$ cat src/rtl/vect_pkg.sv
// Shared tag type and latency helper for the vector lane write-back controller.
package vect_pkg;

  localparam int MAX_REG_W  = 8;
  localparam int MAX_ELEM_W = 8;

  // Tag fields are sized for the widest supported lane; the top casts to its own widths.
  typedef struct packed {
    logic                  valid;
    logic [MAX_REG_W-1:0]  vd;
    logic [MAX_ELEM_W-1:0] elem;
    logic                  we;
  } wb_tag_t;

  function automatic int mul_lat(input int pipe_st);
    return pipe_st - 1;
  endfunction

endpackage

$ cat src/rtl/lane_wb_tag_pipe.sv
// Fixed-depth tag delay line that shadows the multiplier pipe and exposes
// per-cycle destination-register hits against two source indices.
module lane_wb_tag_pipe
  import vect_pkg::*;
#(
  parameter int DEPTH = 4
) (
  input  logic                 clk_i,
  input  logic                 resetn_i,
  input  logic                 clear_i,
  input  wb_tag_t              in_tag_i,
  input  logic [MAX_REG_W-1:0] src1_i,
  input  logic [MAX_REG_W-1:0] src2_i,
  output wb_tag_t              out_tag_o,
  output logic                 any_valid_o,
  output logic                 src1_hit_o,
  output logic                 src2_hit_o
);

  wb_tag_t stage_q [DEPTH];
  wb_tag_t stage_d [DEPTH];

  always_comb begin
    stage_d[0] = clear_i ? '0 : in_tag_i;
    for (int i = 1; i < DEPTH; i++) begin
      stage_d[i] = clear_i ? '0 : stage_q[i-1];
    end
  end

  always_ff @(posedge clk_i or negedge resetn_i) begin
    if (!resetn_i) begin
      for (int i = 0; i < DEPTH; i++) begin
        stage_q[i] <= '0;
      end
    end else begin
      for (int i = 0; i < DEPTH; i++) begin
        stage_q[i] <= stage_d[i];
      end
    end
  end

  always_comb begin
    any_valid_o = 1'b0;
    src1_hit_o  = 1'b0;
    src2_hit_o  = 1'b0;
    for (int i = 0; i < DEPTH; i++) begin
      if (stage_q[i].valid) begin
        any_valid_o = 1'b1;
        if (stage_q[i].vd == src1_i) src1_hit_o = 1'b1;
        if (stage_q[i].vd == src2_i) src2_hit_o = 1'b1;
      end
    end
  end

  assign out_tag_o = stage_q[DEPTH-1];

endmodule

$ cat src/rtl/lane_wb_ctrl.sv
// Vector lane write-back controller: shares one result bus between ALU and MUL ops.
// Optional feature macro: LANE_WB_FLUSH_EN adds flush_i, which drops all in-flight ops.
module lane_wb_ctrl
  import vect_pkg::*;
#(
  parameter int DATA_WIDTH = 32,
  parameter int PIPE_ST    = 5,
  parameter int REG_W      = 5,
  parameter int ELEM_W     = 3
) (
  input  logic                           clk_i,
  input  logic                           resetn_i,
`ifdef LANE_WB_FLUSH_EN
  input  logic                           flush_i,
`endif
  input  logic                           issue_valid_i,
  output logic                           issue_ready_o,
  input  logic                           issue_is_mul_i,
  input  logic [REG_W-1:0]               issue_vd_i,
  input  logic [REG_W-1:0]               issue_vs1_i,
  input  logic [REG_W-1:0]               issue_vs2_i,
  input  logic [ELEM_W-1:0]              issue_elem_i,
  input  logic                           issue_mask_en_i,
  input  logic [DATA_WIDTH-1:0]          alu_q_i,
  output logic                           alu_valid_o,
  output logic                           mul_en_o,
  output logic                           wb_valid_o,
  output logic                           wb_we_o,
  output logic [REG_W-1:0]               wb_vd_o,
  output logic [ELEM_W-1:0]              wb_elem_o,
  output logic [DATA_WIDTH-1:0]          wb_data_o,
  output logic [$clog2(PIPE_ST+1)-1:0]   inflight_cnt_o,
  output logic                           busy_o
);

  localparam int MUL_LAT = mul_lat(PIPE_ST);
  localparam int CNT_W   = $clog2(PIPE_ST+1);

  logic flush;
`ifdef LANE_WB_FLUSH_EN
  assign flush = flush_i;
`else
  assign flush = 1'b0;
`endif

  wb_tag_t               wb_tag_q, wb_tag_d;
  wb_tag_t               mul_tag, last_tag;
  logic [DATA_WIDTH-1:0] wb_data_q, wb_data_d;
  logic [CNT_W-1:0]      cnt_q, cnt_d;
  logic [MAX_REG_W-1:0]  src1, src2;
  logic                  pipe_busy, pipe_hit1, pipe_hit2;
  logic                  wb_hit, raw_stall, port_stall;
  logic                  fire, alu_fire, mul_fire;

  assign src1 = MAX_REG_W'(issue_vs1_i);
  assign src2 = MAX_REG_W'(issue_vs2_i);

  // A single write port: an ALU op cannot issue in the cycle a MUL result is on the bus.
  always_comb begin
    wb_hit        = wb_tag_q.valid && ((wb_tag_q.vd == src1) || (wb_tag_q.vd == src2));
    raw_stall     = pipe_hit1 || pipe_hit2 || wb_hit;
    port_stall    = !issue_is_mul_i && last_tag.valid;
    issue_ready_o = !flush && !raw_stall && !port_stall;
    fire          = issue_valid_i && issue_ready_o;
    alu_fire      = fire && !issue_is_mul_i;
    mul_fire      = fire && issue_is_mul_i;
  end

  always_comb begin
    mul_tag = '0;
    if (mul_fire) begin
      mul_tag.valid = 1'b1;
      mul_tag.vd    = MAX_REG_W'(issue_vd_i);
      mul_tag.elem  = MAX_ELEM_W'(issue_elem_i);
      mul_tag.we    = issue_mask_en_i;
    end
  end

  lane_wb_tag_pipe #(
    .DEPTH (MUL_LAT)
  ) u_tag_pipe (
    .clk_i       (clk_i),
    .resetn_i    (resetn_i),
    .clear_i     (flush),
    .in_tag_i    (mul_tag),
    .src1_i      (src1),
    .src2_i      (src2),
    .out_tag_o   (last_tag),
    .any_valid_o (pipe_busy),
    .src1_hit_o  (pipe_hit1),
    .src2_hit_o  (pipe_hit2)
  );

  // Masked-off ops still retire, but with the data forced to zero.
  always_comb begin
    wb_tag_d  = '0;
    wb_data_d = '0;
    if (last_tag.valid) begin
      wb_tag_d  = last_tag;
      wb_data_d = last_tag.we ? alu_q_i : '0;
    end else if (alu_fire) begin
      wb_tag_d.valid = 1'b1;
      wb_tag_d.vd    = MAX_REG_W'(issue_vd_i);
      wb_tag_d.elem  = MAX_ELEM_W'(issue_elem_i);
      wb_tag_d.we    = issue_mask_en_i;
      wb_data_d      = issue_mask_en_i ? alu_q_i : '0;
    end
    if (flush) begin
      wb_tag_d  = '0;
      wb_data_d = '0;
    end
  end

  always_comb begin
    cnt_d = cnt_q;
    if (flush) begin
      cnt_d = '0;
    end else if (fire && !wb_tag_q.valid) begin
      if (cnt_q != CNT_W'(PIPE_ST)) cnt_d = cnt_q + 1'b1;
    end else if (!fire && wb_tag_q.valid) begin
      if (cnt_q != '0) cnt_d = cnt_q - 1'b1;
    end
  end

  always_ff @(posedge clk_i or negedge resetn_i) begin
    if (!resetn_i) begin
      wb_tag_q  <= '0;
      wb_data_q <= '0;
      cnt_q     <= '0;
    end else begin
      wb_tag_q  <= wb_tag_d;
      wb_data_q <= wb_data_d;
      cnt_q     <= cnt_d;
    end
  end

  assign alu_valid_o    = alu_fire || last_tag.valid;
  assign mul_en_o       = mul_fire || pipe_busy;
  assign wb_valid_o     = wb_tag_q.valid;
  assign wb_we_o        = wb_tag_q.we;
  assign wb_vd_o        = REG_W'(wb_tag_q.vd);
  assign wb_elem_o      = ELEM_W'(wb_tag_q.elem);
  assign wb_data_o      = wb_data_q;
  assign inflight_cnt_o = cnt_q;
  assign busy_o         = (cnt_q != '0);

endmodule

$ cat config.mk
export PLATFORM = asap7
export DESIGN_NAME = lane_wb_ctrl
export DESIGN_NICKNAME = d
export VERILOG_FILES = /design/src/rtl/vect_pkg.sv /design/src/rtl/lane_wb_tag_pipe.sv /design/src/rtl/lane_wb_ctrl.sv
export SDC_FILE = /design/constraint.sdc
export NUM_CORES = 1
export LEC_CHECK = 0
export BUFFER_PORTS_ARGS = -buffer_cell BUFx2_ASAP7_75t_R
export CAP_MARGIN = 20
export CELL_PAD_IN_SITES_DETAIL_PLACEMENT = 1
export CELL_PAD_IN_SITES_GLOBAL_PLACEMENT = 1
export CORE_MARGIN = 1.5
export CORE_UTILIZATION = 40
export CORNER = BC
export DETAILED_ROUTE_END_ITERATION = 8
export PLACE_DENSITY = 0.84
export SLEW_MARGIN = 10
export SYNTH_ARGS = -nofsm -noshare
export SYNTH_HDL_FRONTEND = slang
export SYNTH_SLANG_ARGS = --single-unit
$ cat constraint.sdc
# times in ps, capacitances in fF
create_clock -name clk_i -period 300 [get_ports clk_i]
set_input_delay 30 -clock clk_i [delete_from_list [all_inputs] [get_ports clk_i]]
set_output_delay 30 -clock clk_i [all_outputs]
set_load 2 [all_outputs]
* After elaboration in Yosys (flattened, before gate mapping)
Index checks and enable logic that the tools add are counted.
** Word-level totals
- Output and inout bits :: 49
- Bits in registers :: 120
- Logic and storage cells :: 89
- Bits of input ports :: 55
** Operators by class
- Add/sub/neg operators :: 2
- Multiplexer cells :: 31
- Equality and inequality tests :: 12
- Reduce and logical (&&, ||, !) cells :: 22
** Operator list (number)
- $mux W32 :: 4
- $eq A8 B5 Y1 :: 10
- $mux W18 :: 3
- $mux W1 :: 20
- $mux W3 :: 4
- $logic_and A1 B1 Y1 :: 8
- $logic_not A1 Y1 :: 5
- $logic_or A1 B1 Y1 :: 5
- $reduce_bool A2 Y1 :: 2
- $add A3 B1 Y3 const B :: 1
- $ne A3 B3 Y1 const B :: 1
- $reduce_and A3 Y1 :: 1
- $reduce_bool A3 Y1 :: 1
- $sub A3 B1 Y3 const B :: 1
- $ne A2 B1 Y1 const B :: 1

* Longest topological paths before layout
Gate-level depths: netlist (run 1).
- Depth in word-level cells :: 18
- Depth in mapped cells :: 13

* Hierarchy
A second synthesis (run 1) with hierarchy kept.
** Second synthesis, totals
- Cells, all modules :: 493
- Area total of the unflattened synthesis :: 83.485 µm²
** By module, submodules not included
- lane_wb_tag_pipe :: cells each 286, area an instance 49.878 µm², times used 1
- lane_wb_ctrl :: cells each 207, area an instance 33.607 µm², times used 1

* Least setup slack after synthesis (run 1)
OpenSTA, ideal clock, no wires.
- Path kind :: register to register
- Start point :: reg u_tag_pipe.stage_q[45] (netlist name)
- End point :: reg cnt_q[2], in the netlist inflight_cnt_o[2]
- Setup slack :: -12.4 ps
- Stages on the path, launching flop included :: 13
- Library setup time :: 14.7 ps
- Data required time :: 285.3 ps
- Arrival :: 297.7 ps
- Cells stage by stage :: DFFASRHQNx1 XOR2x2 AND5x1 OA211x2 OR5x2 NOR2x2 BUFx2 AND2x2 FAx1 NOR2x1 OA211x2 AO21x1 XNOR2x2
** Between the ends
- Cells in the longest elaborated chain, start to end :: 16
** Ends and longest elaborated chain
- start: declaration :: line lane_wb_tag_pipe.sv:20 : wb_tag_t stage_q [DEPTH];
- start signal: indexed assignment :: line lane_wb_tag_pipe.sv:37 : stage_q[i] <= stage_d[i];
- $eq A8 B5 Y1 (on tied branches) :: line lane_wb_tag_pipe.sv:49, lane_wb_tag_pipe.sv:50
- $mux W1 (on tied branches) :: line lane_wb_tag_pipe.sv:49, lane_wb_tag_pipe.sv:50
- $mux W1 :: line lane_wb_tag_pipe.sv:47 : if (stage_q[i].valid) begin
- $mux W1 (on tied branches) :: line lane_wb_tag_pipe.sv:49, lane_wb_tag_pipe.sv:50
- $mux W1 :: line lane_wb_tag_pipe.sv:47
- $mux W1 (on tied branches) :: line lane_wb_tag_pipe.sv:49, lane_wb_tag_pipe.sv:50
- $mux W1 :: line lane_wb_tag_pipe.sv:47
- $logic_or A1 B1 Y1 (*) (2 in a row) :: line lane_wb_ctrl.sv:61 : raw_stall = pipe_hit1 || pipe_hit2 || wb_hit;
- $logic_not A1 Y1 (*) :: line lane_wb_ctrl.sv:63 : issue_ready_o = !flush && !raw_stall && !port_stall;
- $logic_and A1 B1 Y1 (*) :: line lane_wb_ctrl.sv:63
- $logic_and A1 B1 Y1 (*) :: line lane_wb_ctrl.sv:64 : fire = issue_valid_i && issue_ready_o;
- $logic_not A1 Y1 :: line lane_wb_ctrl.sv:120 : end else if (!fire && wb_tag_q.valid) begin
- $logic_and A1 B1 Y1 :: line lane_wb_ctrl.sv:120
- $reduce_bool A2 Y1 (no source line)
- $reduce_and A3 Y1 (no source line)
- end signal: assignment :: line lane_wb_ctrl.sv:133 : cnt_q <= cnt_d;
- end: declaration :: line lane_wb_ctrl.sv:49 : logic [CNT_W-1:0] cnt_q, cnt_d;
Mark *: on every way between the ends. The rest lies on a longest branch, timed or not.
A chain may end at the register's enable or synchronous reset.

* Final worst setup path (run 1)
- Start point :: reg u_tag_pipe.stage_q, in the netlist u_tag_pipe.out_tag_o[13]
- End point :: out mul_en_o
** Between the ends
- Cells in the longest elaborated chain, start to end :: 10
** Ends and longest elaborated chain
- $eq A8 B5 Y1 (on tied branches) :: line lane_wb_tag_pipe.sv:49, lane_wb_tag_pipe.sv:50
- $mux W1 (on tied branches) :: line lane_wb_tag_pipe.sv:49, lane_wb_tag_pipe.sv:50
- $mux W1 :: line lane_wb_tag_pipe.sv:47
- $logic_or A1 B1 Y1 (*) (2 in a row) :: line lane_wb_ctrl.sv:61
- $logic_not A1 Y1 (*) :: line lane_wb_ctrl.sv:63
- $logic_and A1 B1 Y1 (*) :: line lane_wb_ctrl.sv:63
- $logic_and A1 B1 Y1 (*) :: line lane_wb_ctrl.sv:64
- $logic_and A1 B1 Y1 (*) :: line lane_wb_ctrl.sv:66 : mul_fire = fire && issue_is_mul_i;
- net mul_fire :: line lane_wb_ctrl.sv:53 : logic fire, alu_fire, mul_fire;
- $logic_or A1 B1 Y1 (*) :: line lane_wb_ctrl.sv:138 : assign mul_en_o = mul_fire || pipe_busy;
- end: declaration :: line lane_wb_ctrl.sv:26 : output logic mul_en_o,
Mark *: on every way through the listed nets, which the timed path passes. The rest lies on a longest branch.

==> results of run 1 <==
-- sequential cells by signal, indices dropped and copies added, names as in the netlist --
name                  cells
wb_vd_o                   5
wb_valid_o                1
wb_data_o                32
u_tag_pipe.out_tag_o     10
wb_we_o                   1
wb_elem_o                 3
u_tag_pipe.stage_q       30
inflight_cnt_o            3
-- placed cells by master (no fill, tap or decap), drive strengths merged, types with 5 or more instances in the layout --
cell type,synthesis,routed
XOR2,48,48
TIEHI,1,85
AND3,26,26
INV,89,95
AO21,5,5
DFFASRHQN,85,85
BUF,12,201
AND2,37,37
OA211,6,6
AO32,9,9
-- critical path, cell delays in order, from the launching register on --
cell and delay [ps]:
DFFASRHQNx1 55, XOR2x1 23, AND3x1 13, AO222x2 28
OR5x2 44, NOR2x2 10, BUFx6f 13, AND2x4 13
OR5x1 15, BUFx3 14
-- per-layer routing --
layer  up-vias  global-route usage  wire length [µm]
M1        1494                   -                 -
M2        2281               0.145               496
M3         297               0.159               748
M4          42              0.0618               229
M5           0              0.0218                41
M6           0                   0                 0
M7           -                   0                 0
-- timing repair --
action / 4_1_cts / 5_1_grt
endpoints found under the setup margin: 3 / 36
hold buffers: 42 / 20
resized for setup: 8 / 9
cloned: 1 / 3
setup buffers: 7 / 8
endpoints found under the hold margin: 61 / 18
pin swaps: 8 / 4
-- stage by stage --
stage                     utilization  setup TNS (ps)  cell area (µm²)
after floorplan                     -               0             60.2
after global placement          0.508               0             69.7
after detailed placement        0.508               0             69.7
after CTS                       0.550           -32.8             75.5
after global routing            0.570            -301             78.3
final                           0.570            -163             78.3
-- area by class of cell --
| cell class | instances | area share |
|---|---|---|
| Inverter | 89 | 0.0499 |
| Clock buffer | 9 | 0.0117 |
| Clock inverter | 7 | 0.0114 |
| Multi-Input combinational cell | 156 | 0.244 |
| Tie cell | 85 | 0.0475 |
| Sequential cell | 85 | 0.412 |
| Tap cell | 86 | 0.0320 |
| Timing Repair Buffer | 192 | 0.192 |
-- path summary, 6_finish.rpt --
kind	endpoint	slack [ps]	cells after the start
hold / removal	u_tag_pipe.stage_q[55]	1	2
hold reg to reg	u_tag_pipe.out_tag_o[0]	29	1
setup reg to reg	wb_data_o[31]	-8	12
min in group asynchronous	inflight_cnt_o[0]	8	2
setup / recovery	mul_en_o	-11	9
max in group asynchronous	wb_data_o[1]	210	3
-- logic make-up after synthesis --
group	share of synthesized area
buffers and inverters	0.0921
DFF	0.572
and+or+nand+nor	0.136
xor gates and xnor gates	0.143
adders and majority gates	0.00362
other	0.000776
AOI/OAI and AO/OA	0.0533
-- report_power, final --
group | total, mW | switching, mW | internal (mW) | leakage (nW)
logic | 0.278 | 0.123 | 0.155 | 29.5
clock network | 0.264 | 0.174 | 0.0898 | 1.22
registers | 0.340 | 0.0339 | 0.306 | 8.86
total | 0.881 | 0.331 | 0.551 | 39.6
==> flow_summary_export.csv, run 1 <==
group,metric,value,unit
yosys,dominantRegCellSynth,"DFFASRHQNx1",
yosys,synth_cell_types,31,
clock_tree,cts_root_buffer,"BUFx4",
clock_tree,cts_tree,"built",
critical_path,r2r-start,"u_tag_pipe.out_tag_o[13]",
sta,hold_viol,0,
yosys,synth_area,56.4,µm²
die,rows,43,
clock_tree,clock_sinks,85,
final_layout,nets,674,
yosys,yosysWarnings,1,
die,core,137,µm²
final_layout,regArea,32.2,µm²
yosys,synth-seq-cells,85,
die,boundaryPins,104,
yosys,yosys.area.top_type_share,0.572,
critical_path,cp_max_fo,3,
sta,setup_viol,27,
pwr,vdd_drop_max,3.53,mV
sta,fin_ws,-10.8,ps
run_status,status,"finished, violations left",
sta,fin_crit_sh,1.04,
yosys,synth_top_area_cell,"DFFASRHQNx1",
pwr,leakage,39.6,nW
final_layout,final-instance-count-excl-fill,709,
critical_path,worst-setup-path-type,"reg -> out",
yosys,synth_most_common_cell,"INVx1",
sta,worst_slew_pin_slew,121,ps
global_routing,track_usage,0.0788,
place,post-place-ws,17.3,ps
sta,slew_viol_final,0,
place,port_buffers,103,
global_routing,grt_max_degree,53,
critical_path,timing.critical_path.from_type,"register",
die,initial_utilization,0.411,
clock_tree,cts_buffers,9,
critical_path,crit_path_start,"u_tag_pipe.out_tag_o[13]",
final_layout,area_growth,38.9,%
critical_path,cp.arrival,281,ps
sta,period_minus_slack,311,ps
critical_path,crit_required,270,ps
yosys,seq_area_frac_synth,0.572,
final_layout,antenna_cells,0,
drt,ant_nets,0,
drt,first_pass_iters,4,
yosys,synthTopCellsByCount,"INVx1 (88), DFFASRHQNx1 (85), XOR2x2 (47)",
drt,viasPerCell,5.80,
die,die_h,14.9,µm
global_routing,grt_pass1_vias,3920,
pwr,power.density,11300,mW/mm²
sta,hold_slack,0.971,ps
yosys,synthTopCellsByArea,"DFFASRHQNx1 (57%), XOR2x2 (13%), INVx1 (6.8%)",
clock_tree,clock_latency,50,ps
final_layout,multiInputGateArea,19.1,µm²
hold_path,hold_start,"issue_is_mul_i",
hold_path,hold_class,"in -> reg",
clock_tree,clockBufferDepth,2,
final_layout,drive_gt1_frac,0.494,
sta,fmax,3220,MHz
die,die_w,14.9,µm
pwr,power,0.881,mW
drt,wl,1520,µm
job,maxCapViolCount,0,
clock_tree,path_clk_slew,24,ps
drt,drc,0,
yosys,synthCells,343,
place,gp_congestion,0.536,
sta,rsz0062_at_grt,"yes",
yosys,synth-async-reset-ratio,1.00,
run_status,violations,"setup timing",
drt,routedWlPerCell,2.14,µm
die,dieArea,221,µm²
place,hpwl,983,µm
drt,vias,4114,
yosys,syn_avg_cell_area,0.164,µm²
sta,slew_headroom,0.621,
global_routing,grt-ovfl-total,0,
clock_tree,h-tree-depth,3,
drt,drtIter0Drc,120,
place,dpl.cell_count,612,
critical_path,cp-end-kind,"primary output",
final_layout,n_fill_cell,975,
sta,finClkSkew,3.26,ps
global_routing,grt_pass1_wl,2170,µm
(Power assumes the default switching activity.)
==> run 2, diff against run 1 <==
--- a/config.mk
+++ b/config.mk
@@ -10,10 +10,10 @@
 export CELL_PAD_IN_SITES_DETAIL_PLACEMENT = 1
 export CELL_PAD_IN_SITES_GLOBAL_PLACEMENT = 1
 export CORE_MARGIN = 1.5
-export CORE_UTILIZATION = 40
+export CORE_UTILIZATION = 44
 export CORNER = BC
 export DETAILED_ROUTE_END_ITERATION = 8
-export PLACE_DENSITY = 0.84
+export PLACE_DENSITY = 0.87
 export SLEW_MARGIN = 10
 export SYNTH_ARGS = -nofsm -noshare
 export SYNTH_HDL_FRONTEND = slang
==> constraint.sdc (replaced) <==
# times in ps, capacitances in fF
create_clock -name clk_i -period 330 [get_ports clk_i]
set_input_delay 33 -clock clk_i [delete_from_list [all_inputs] [get_ports clk_i]]
set_output_delay 33 -clock clk_i [all_outputs]
set_load 2 [all_outputs]
==> run 2 against run 1 <==
Net effect:
- the flow now finishes without violations
- clock skew up 0.45 ps
- non-clock buffer count fell by 30
- routed wire length fell by 8.5%
- hold slack better by 5.3 ps
- critical path depth fell by 1
- sequential power down 8.8%
==> flow_summary_export.csv, run 2 (same netlist as run 1, synthesis figures left out) <==
group,metric,value,unit
die,boundaryPins,104,
drt,wl_m4,198,µm
sta,fin_ws,13.1,ps
final_layout,drive_gt1_frac,0.467,
pwr,leakage,37.5,nW
final_layout,largest_reg_flops,32,
sta,rsz0062_at_grt,"no",
drt,ant_nets,0,
clock_tree,cts_tree,"built",
final_layout,final_common_cell,"BUFx2",
clock_tree,clock_sinks,85,
critical_path,crit_slowest_cell,"DFFASRHQNx1",
sta,finClkSkew,3.71,ps
clock_tree,clockBufferDepth,2,
clock_tree,cts_root_buffer,"BUFx4",
run_status,status,"finished, final reports clean",
global_routing,track_usage,0.0828,
final_layout,n_fill_cell,926,
die,rows,41,
pwr,seq_power_share,0.369,
sta,slew_headroom,0.745,
final_layout,layout_common_cells,"BUFx2 (146), INVx1 (88), DFFASRHQNx1 (85), TIEHIx1 (85), XOR2x2 (47)",
sta,fmax,3160,MHz
sta,worst_slew_pin_slew,81.7,ps
hold_path,min_to,"u_tag_pipe.stage_q[65]",
drt,viasPerCell,5.89,
global_routing,grt-ovfl-total,0,
drt,wl_m2,441,µm
clock_tree,h-tree-depth,3,
drt,drtIter0Drc,62,
pwr,combinationalPowerShare,0.280,
global_routing,grt_pass1_vias,3970,
pwr,power.density,11100,mW/mm²
sta,period_minus_slack,317,ps
die,dieArea,205,µm²
final_layout,nets,644,
drt,wl,1390,µm
die,die_h,14.3,µm
pwr,switching_share,0.317,
hold_path,hold_class,"in -> reg",
clock_tree,path_clk_slew,19,ps
final_layout,antenna_cells,0,
sta,fin_crit_sh,0.960,
pwr,power.internal,0.573,mW
place,gp_congestion,0.526,
sta,hold_viol,0,
drt,drc,0,
place,post-place-ws,35.3,ps
critical_path,r2r-end,"wb_data_o[12]",
critical_path,crit_family,"simple AND/OR/NAND/NOR gates",
global_routing,grt_max_degree,36,
final_layout,area_growth,34.0,%
sta,slew_viol_final,0,
critical_path,crit_required,297,ps
critical_path,cp_max_fo,5,
drt,routedWlPerCell,2.05,µm
sta,fin_tns_setup,0,ps
hold_path,holdPathStages,2,
die,initial_utilization,0.451,
critical_path,rrSetupSlack,20,ps
drt,first_pass_iters,4,
pwr,p_switching,0.266,mW
place,port_buffers,103,
critical_path,r2r_cells,10,
critical_path,timing.critical_path.from_type,"register",
critical_path,path_cells,"XOR2x1 -> AND3x1 -> AO222x2 -> OR5x2 -> NOR2x2 -> AND2x2 -> OR5x1 -> BUFx3",
critical_path,critical_path.max_stage_delay,56,ps
die,core,125,µm²
critical_path,cp.arrival,284,ps
hold_path,hold_start,"issue_is_mul_i",
critical_path,critical_path_buf_inv_count,1,
drt,wl_m3,700,µm
critical_path,cp-end-kind,"primary output",
pwr,vdd_drop_max,5.65,mV
drt,vias,3977,
sta,hold_slack,6.32,ps
pwr,clkPwrFrac,0.351,
global_routing,grt_pass1_wl,2140,µm
die,die_w,14.3,µm
place,hpwl,990,µm
clock_tree,cts_buffers,9,
job,maxCapViolCount,0,
clock_tree,clock_latency,48,ps
sta,setup_viol,0,
critical_path,r2r-start,"u_tag_pipe.out_tag_o[13]",
critical_path,worst-setup-path-type,"reg -> out",
-- run 2: cell types whose count changed in the layout (fill, tap and decap cells not counted), moves of 3 or more --
cell,delta
BUFx2,-18
BUFx3,-5
BUFx12,+4
BUFx6f,-4
AND2x2,+3
AND2x4,-3
INVx4,-3
INVx5,-3
-- run 2: worst max path at each step --
stage,from,endpoint,slack [ps],depth (start not counted)
after CTS,u_tag_pipe.stage_q[45],mul_en_o,3,9
after global routing,u_tag_pipe.out_tag_o[13],mul_en_o,5,8
after detailed placement,issue_vs2_i[4],wb_data_o[17],35,10
after floorplan,u_tag_pipe.stage_q[45],inflight_cnt_o[2],18,12
after global placement,issue_vs2_i[4],wb_data_o[19],37,10
final,u_tag_pipe.out_tag_o[13],mul_en_o,13,8
-- run 2: layout make-up --
type / count / area [µm²] / share of cell area
flip-flops and latches: 85 / 32.2 / 0.426
multi-input cells: 156 / 18.9 / 0.250
repair buffers: 162 / 12.2 / 0.162
inverters: 89 / 3.91 / 0.0517
tie cells: 85 / 3.72 / 0.0492
well taps: 82 / 2.39 / 0.0316
clock buffers: 15 / 2.10 / 0.0278
clock inverters: 1 / 0.0729 / 0.000965
-- run 2: power by group through the flow --
stage / sequential (mW) / clock (mW) / combinational (mW)
final: 0.310 / 0.294 / 0.235
after global routing: 0.311 / 0.308 / 0.246
after CTS: 0.310 / 0.296 / 0.233
after detailed placement: 0.317 / 0 / 0.216
after global placement: 0.316 / 0 / 0.212
after floorplan: 0.307 / 0 / 0.164
-- run 2: through the flow --
stage	std cells	utilization	power [mW]	cell area, µm²
final	675	0.605	0.839	75.6
after global routing	675	0.605	0.865	75.6
after CTS	672	0.603	0.839	75.3
after detailed placement	607	0.555	0.533	69.4
after global placement	607	0.555	0.528	69.4
after floorplan	427	-	0.471	60.0
-- run 2: worst register-to-register path, delay by kind of cell (launching register included) --
| kind | cells | stage delay [ps] |
|---|---|---|
| simple gates | 4 | 107 |
| xor+xnor | 1 | 25 |
| flops | 1 | 56 |
| compound gates | 2 | 54 |
| buf+inv | 3 | 55 |
-- run 2: timing repair --
item | in CTS | in global routing
gates cloned | 1 | 0
pin swaps | 1 | 3
setup endpoints to repair | 2 | 2
resized for setup | 2 | 1
setup buffers | 6 | 4
endpoints found under the hold margin | 67 | 0
hold buffers | 42 | 0
-- run 2: metal layers --
metal  vias to the layer above  global-route usage  share of wire
M1                        1434                   -              -
M2                        2197               0.153           0.32
M3                         287               0.174           0.51
M4                          59              0.0557           0.14
M5                           0              0.0226          0.033
M6                           0                   0              0
M7                           -                   0              0
==> run 3, diff against run 2 <==
--- a/config.mk
+++ b/config.mk
@@ -5,15 +5,16 @@
 export SDC_FILE = /design/constraint.sdc
 export NUM_CORES = 1
 export LEC_CHECK = 0
+export ABC_AREA = 1
 export BUFFER_PORTS_ARGS = -buffer_cell BUFx2_ASAP7_75t_R
 export CAP_MARGIN = 20
 export CELL_PAD_IN_SITES_DETAIL_PLACEMENT = 1
 export CELL_PAD_IN_SITES_GLOBAL_PLACEMENT = 1
 export CORE_MARGIN = 1.5
-export CORE_UTILIZATION = 44
+export CORE_UTILIZATION = 45
 export CORNER = BC
 export DETAILED_ROUTE_END_ITERATION = 8
-export PLACE_DENSITY = 0.87
+export PLACE_DENSITY = 0.88
 export SLEW_MARGIN = 10
 export SYNTH_ARGS = -nofsm -noshare
 export SYNTH_HDL_FRONTEND = slang
==> run 3 against run 2 <==
Net effect:
- register-to-register slack improved by 22 ps
- via count fell by 0.33%
- hold slack got worse by 1.1 ps
- design area rose by 5.1%
- clock power fell by 28%
- worst setup slack improved by 7.7 ps
- routed wire length rose by 3.2%
- sequential power fell by 2%
- critical path type unchanged
- critical endpoint unchanged
- largest cell class unchanged
- highest routed layer unchanged
==> flow_summary_export.csv, run 3 <==
group,metric,value,unit
yosys,yosysWarnings,1,
die,dieArea,220,µm²
yosys,synthTopCellsByCount,"INVx1 (94), DFFASRHQNx1 (85), AND2x4 (29)",
die,rows,43,
final_layout,area_growth,26.1,%
final_layout,nets,665,
pwr,p_switching,0.294,mW
critical_path,crit_path_start,"wb_vd_o[3]",
critical_path,cp_max_fo,4,
sta,fin_ws,20.8,ps
yosys,synth_area,62.9,µm²
final_layout,largest_reg_flops,32,
critical_path,worst-setup-path-type,"reg -> out",
sta,rsz0062_at_grt,"no",
place,placed_cell_area,75.0,µm²
hold_path,hold_start,"alu_q_i[10]",
sta,finClkSkew,3.30,ps
yosys,synthTopCellsByArea,"DFFASRHQNx1 (51%), AND2x4 (6.7%), XNOR2x2 (6.6%)",
clock_tree,cts_buffers,9,
pwr,leakage,39.0,nW
pwr,power.internal,0.478,mW
clock_tree,cts_tree,"built",
yosys,synth_most_common_cell,"INVx1",
global_routing,grt_pass1_vias,4074,
pwr,seq_power_share,0.393,
pwr,switching_share,0.381,
final_layout,layout_common_cells,"BUFx2 (144), INVx1 (94), DFFASRHQNx1 (85), TIEHIx1 (85), AND2x4 (29)",
yosys,synth_cell_types,30,
drt,routedWlPerCell,2.05,µm
yosys,yosys.area.top_type_share,0.512,
clock_tree,cts_root_buffer,"BUFx4",
yosys,synth_top_area_cell,"DFFASRHQNx1",
pwr,vdd_drop_max,3.91,mV
critical_path,crit_path_frequent_cell,"NOR2x1",
critical_path,critical_path_buf_inv_count,2,
pwr,combinationalPowerShare,0.332,
final_layout,stdcell_area,79.4,µm²
clock_tree,clockBufferDepth,2,
critical_path,crit_required,297,ps
job,maxCapViolCount,0,
sta,fin_crit_sh,0.937,
run_status,status,"finished, final reports clean",
final_layout,regArea,32.2,µm²
critical_path,critical_path.max_stage_delay,55,ps
drt,first_pass_iters,2,
clock_tree,clock_sinks,85,
global_routing,grt-ovfl-total,0,
pwr,clkPwrFrac,0.275,
sta,slew_headroom,0.576,
yosys,seq_area_frac_synth,0.512,
drt,ant_nets,0,
die,boundaryPins,104,
drt,wl_m4,211,µm
yosys,synth-async-reset-ratio,1.00,
critical_path,timing.critical_path.from_type,"register",
sta,period_minus_slack,309,ps
drt,drtIter0Drc,69,
drt,drc,0,
sta,setup_viol,0,
sta,hold_viol,0,
yosys,syn_avg_cell_area,0.165,µm²
final_layout,multiInputGateArea,24.3,µm²
critical_path,crit_slowest_cell,"DFFASRHQNx1",
clock_tree,path_clk_slew,20,ps
final_layout,n_fill_cell,981,
yosys,dominantRegCellSynth,"DFFASRHQNx1",
critical_path,r2r-start,"wb_vd_o[3]",
critical_path,crit_family,"simple AND/OR/NAND/NOR gates",
drt,wl_m3,686,µm
place,hpwl,1060,µm
pwr,power.density,9720,mW/mm²
clock_tree,clock_latency,48,ps
place,gp_congestion,0.528,
sta,slew_viol_final,0,
final_layout,final_common_cell,"BUFx2",
sta,fmax,3230,MHz
sta,worst_slew_pin_slew,136,ps
final_layout,drive_gt1_frac,0.418,
drt,wl,1430,µm
yosys,synthCells,381,
place,port_buffers,103,
drt,wl_m2,493,µm
yosys,synth-seq-cells,85,
critical_path,path_cells,"XNOR2x2 -> NOR2x1 -> INVx1 -> NOR2x1 -> OAI21x1 -> NAND2x1 -> NOR2x1 -> NAND3x2 -> NOR2x1 -> OR5x1 -> BUFx2",
drt,vias,3964,
final_layout,antenna_cells,0,
sta,fin_tns_setup,0,ps
die,die_h,14.8,µm
global_routing,grt_max_degree,46,
global_routing,grt_pass1_wl,2240,µm
die,initial_utilization,0.461,
critical_path,cp.arrival,276,ps
die,core,137,µm²
critical_path,cp-end-kind,"primary output",
drt,viasPerCell,5.67,
hold_path,hold_class,"in -> reg",
place,post-place-ws,42.9,ps
clock_tree,h-tree-depth,3,
global_routing,track_usage,0.0812,
die,die_w,14.8,µm
[run 3: cell count changes after synthesis, moves of 9 or more]
cell / previous run / this run
NAND2x1: 3 / 12
NOR2x1: 2 / 25
XNOR2x2: 2 / 26
AND3x1: 26 / 14
AND2x4: 9 / 29
XOR2x2: 47 / 25
AND2x2: 28 / 3
[run 3: worst register-to-register path, stage delays in order (launching register included)]
cell and delay, ps:
DFFASRHQNx1 55, XNOR2x2 32, NOR2x1 12, INVx1 9, NOR2x1 10, OAI21x1 8, NAND2x1 13, NOR2x1 14
NAND3x2 17, NOR2x2 15, FAx1 26, INVx1 18, XOR2x2 29, AOI21x1 10, NOR2x2 8
[run 3: logic make-up after synthesis]
group / after synthesis / share of synthesized area
AOI/OAI and AO/OA: 24 / 0.0438
DFF: 85 / 0.512
adders and majority gates: 1 / 0.00324
buffers and inverters: 111 / 0.101
xor gates and xnor gates: 57 / 0.147
other: 1 / 0.000695
and+or+nand+nor: 102 / 0.193
[run 3: cell type report]
cell class,instances,share of cell area
clock inverters,6,0.00606
multi-input cells,184,0.307
repair buffers,148,0.138
inverters,96,0.0533
tie cells,85,0.0468
well taps,86,0.0316
flip-flops and latches,85,0.406
clock buffers,9,0.0116
[run 3: metrics by stage]
stage,instances,total power [mW],utilization,hold WS (ps)
after global placement,643,0.552,0.549,31.2
after detailed placement,643,0.557,0.549,31.5
final,699,0.772,0.581,5.27
after global routing,699,0.802,0.581,2.02
after floorplan,465,0.498,-,16.1
after CTS,699,0.776,0.581,3.37
[run 3: worst paths after layout]
path                       slack (ps)  cells past startpoint                      end
setup reg to reg                   41                     14        inflight_cnt_o[2]
hold reg to reg                    29                      1   u_tag_pipe.stage_q[18]
setup / recovery                   21                     11                 mul_en_o
min in group asynchronous           6                      1                  wb_we_o
hold / removal                      5                      3            wb_data_o[10]
max in group asynchronous         239                      2  u_tag_pipe.out_tag_o[9]
[run 3: timing repair]
| action | CTS | global route |
|---|---|---|
| endpoints found under the hold margin | 43 | 0 |
| hold buffers | 41 | 0 |
| setup endpoints to repair | 0 | 0 |
| gates resized for setup | 0 | 0 |
| setup buffers | 0 | 0 |
[run 3: power by group through the flow]
stage	logic, mW	clock network (mW)	registers (mW)
6_report	0.257	0.212	0.303
5_1_grt	0.270	0.227	0.305
2_1_floorplan	0.192	0	0.306
3_5_place_dp	0.246	0	0.311
4_1_cts	0.258	0.215	0.303
3_3_place_gp	0.242	0	0.310
[run 3: per-layer routing]
| layer | part of all wire | vias to the layer above | track usage |
|---|---|---|---|
| M2 | 0.34 | 2208 | 0.157 |
| M1 | - | 1465 | - |
| M5 | 0.027 | 0 | 0.0206 |
| M6 | 0 | 0 | 0 |
| M3 | 0.48 | 247 | 0.163 |
| M7 | 0 | - | 0 |
| M4 | 0.15 | 44 | 0.0574 |
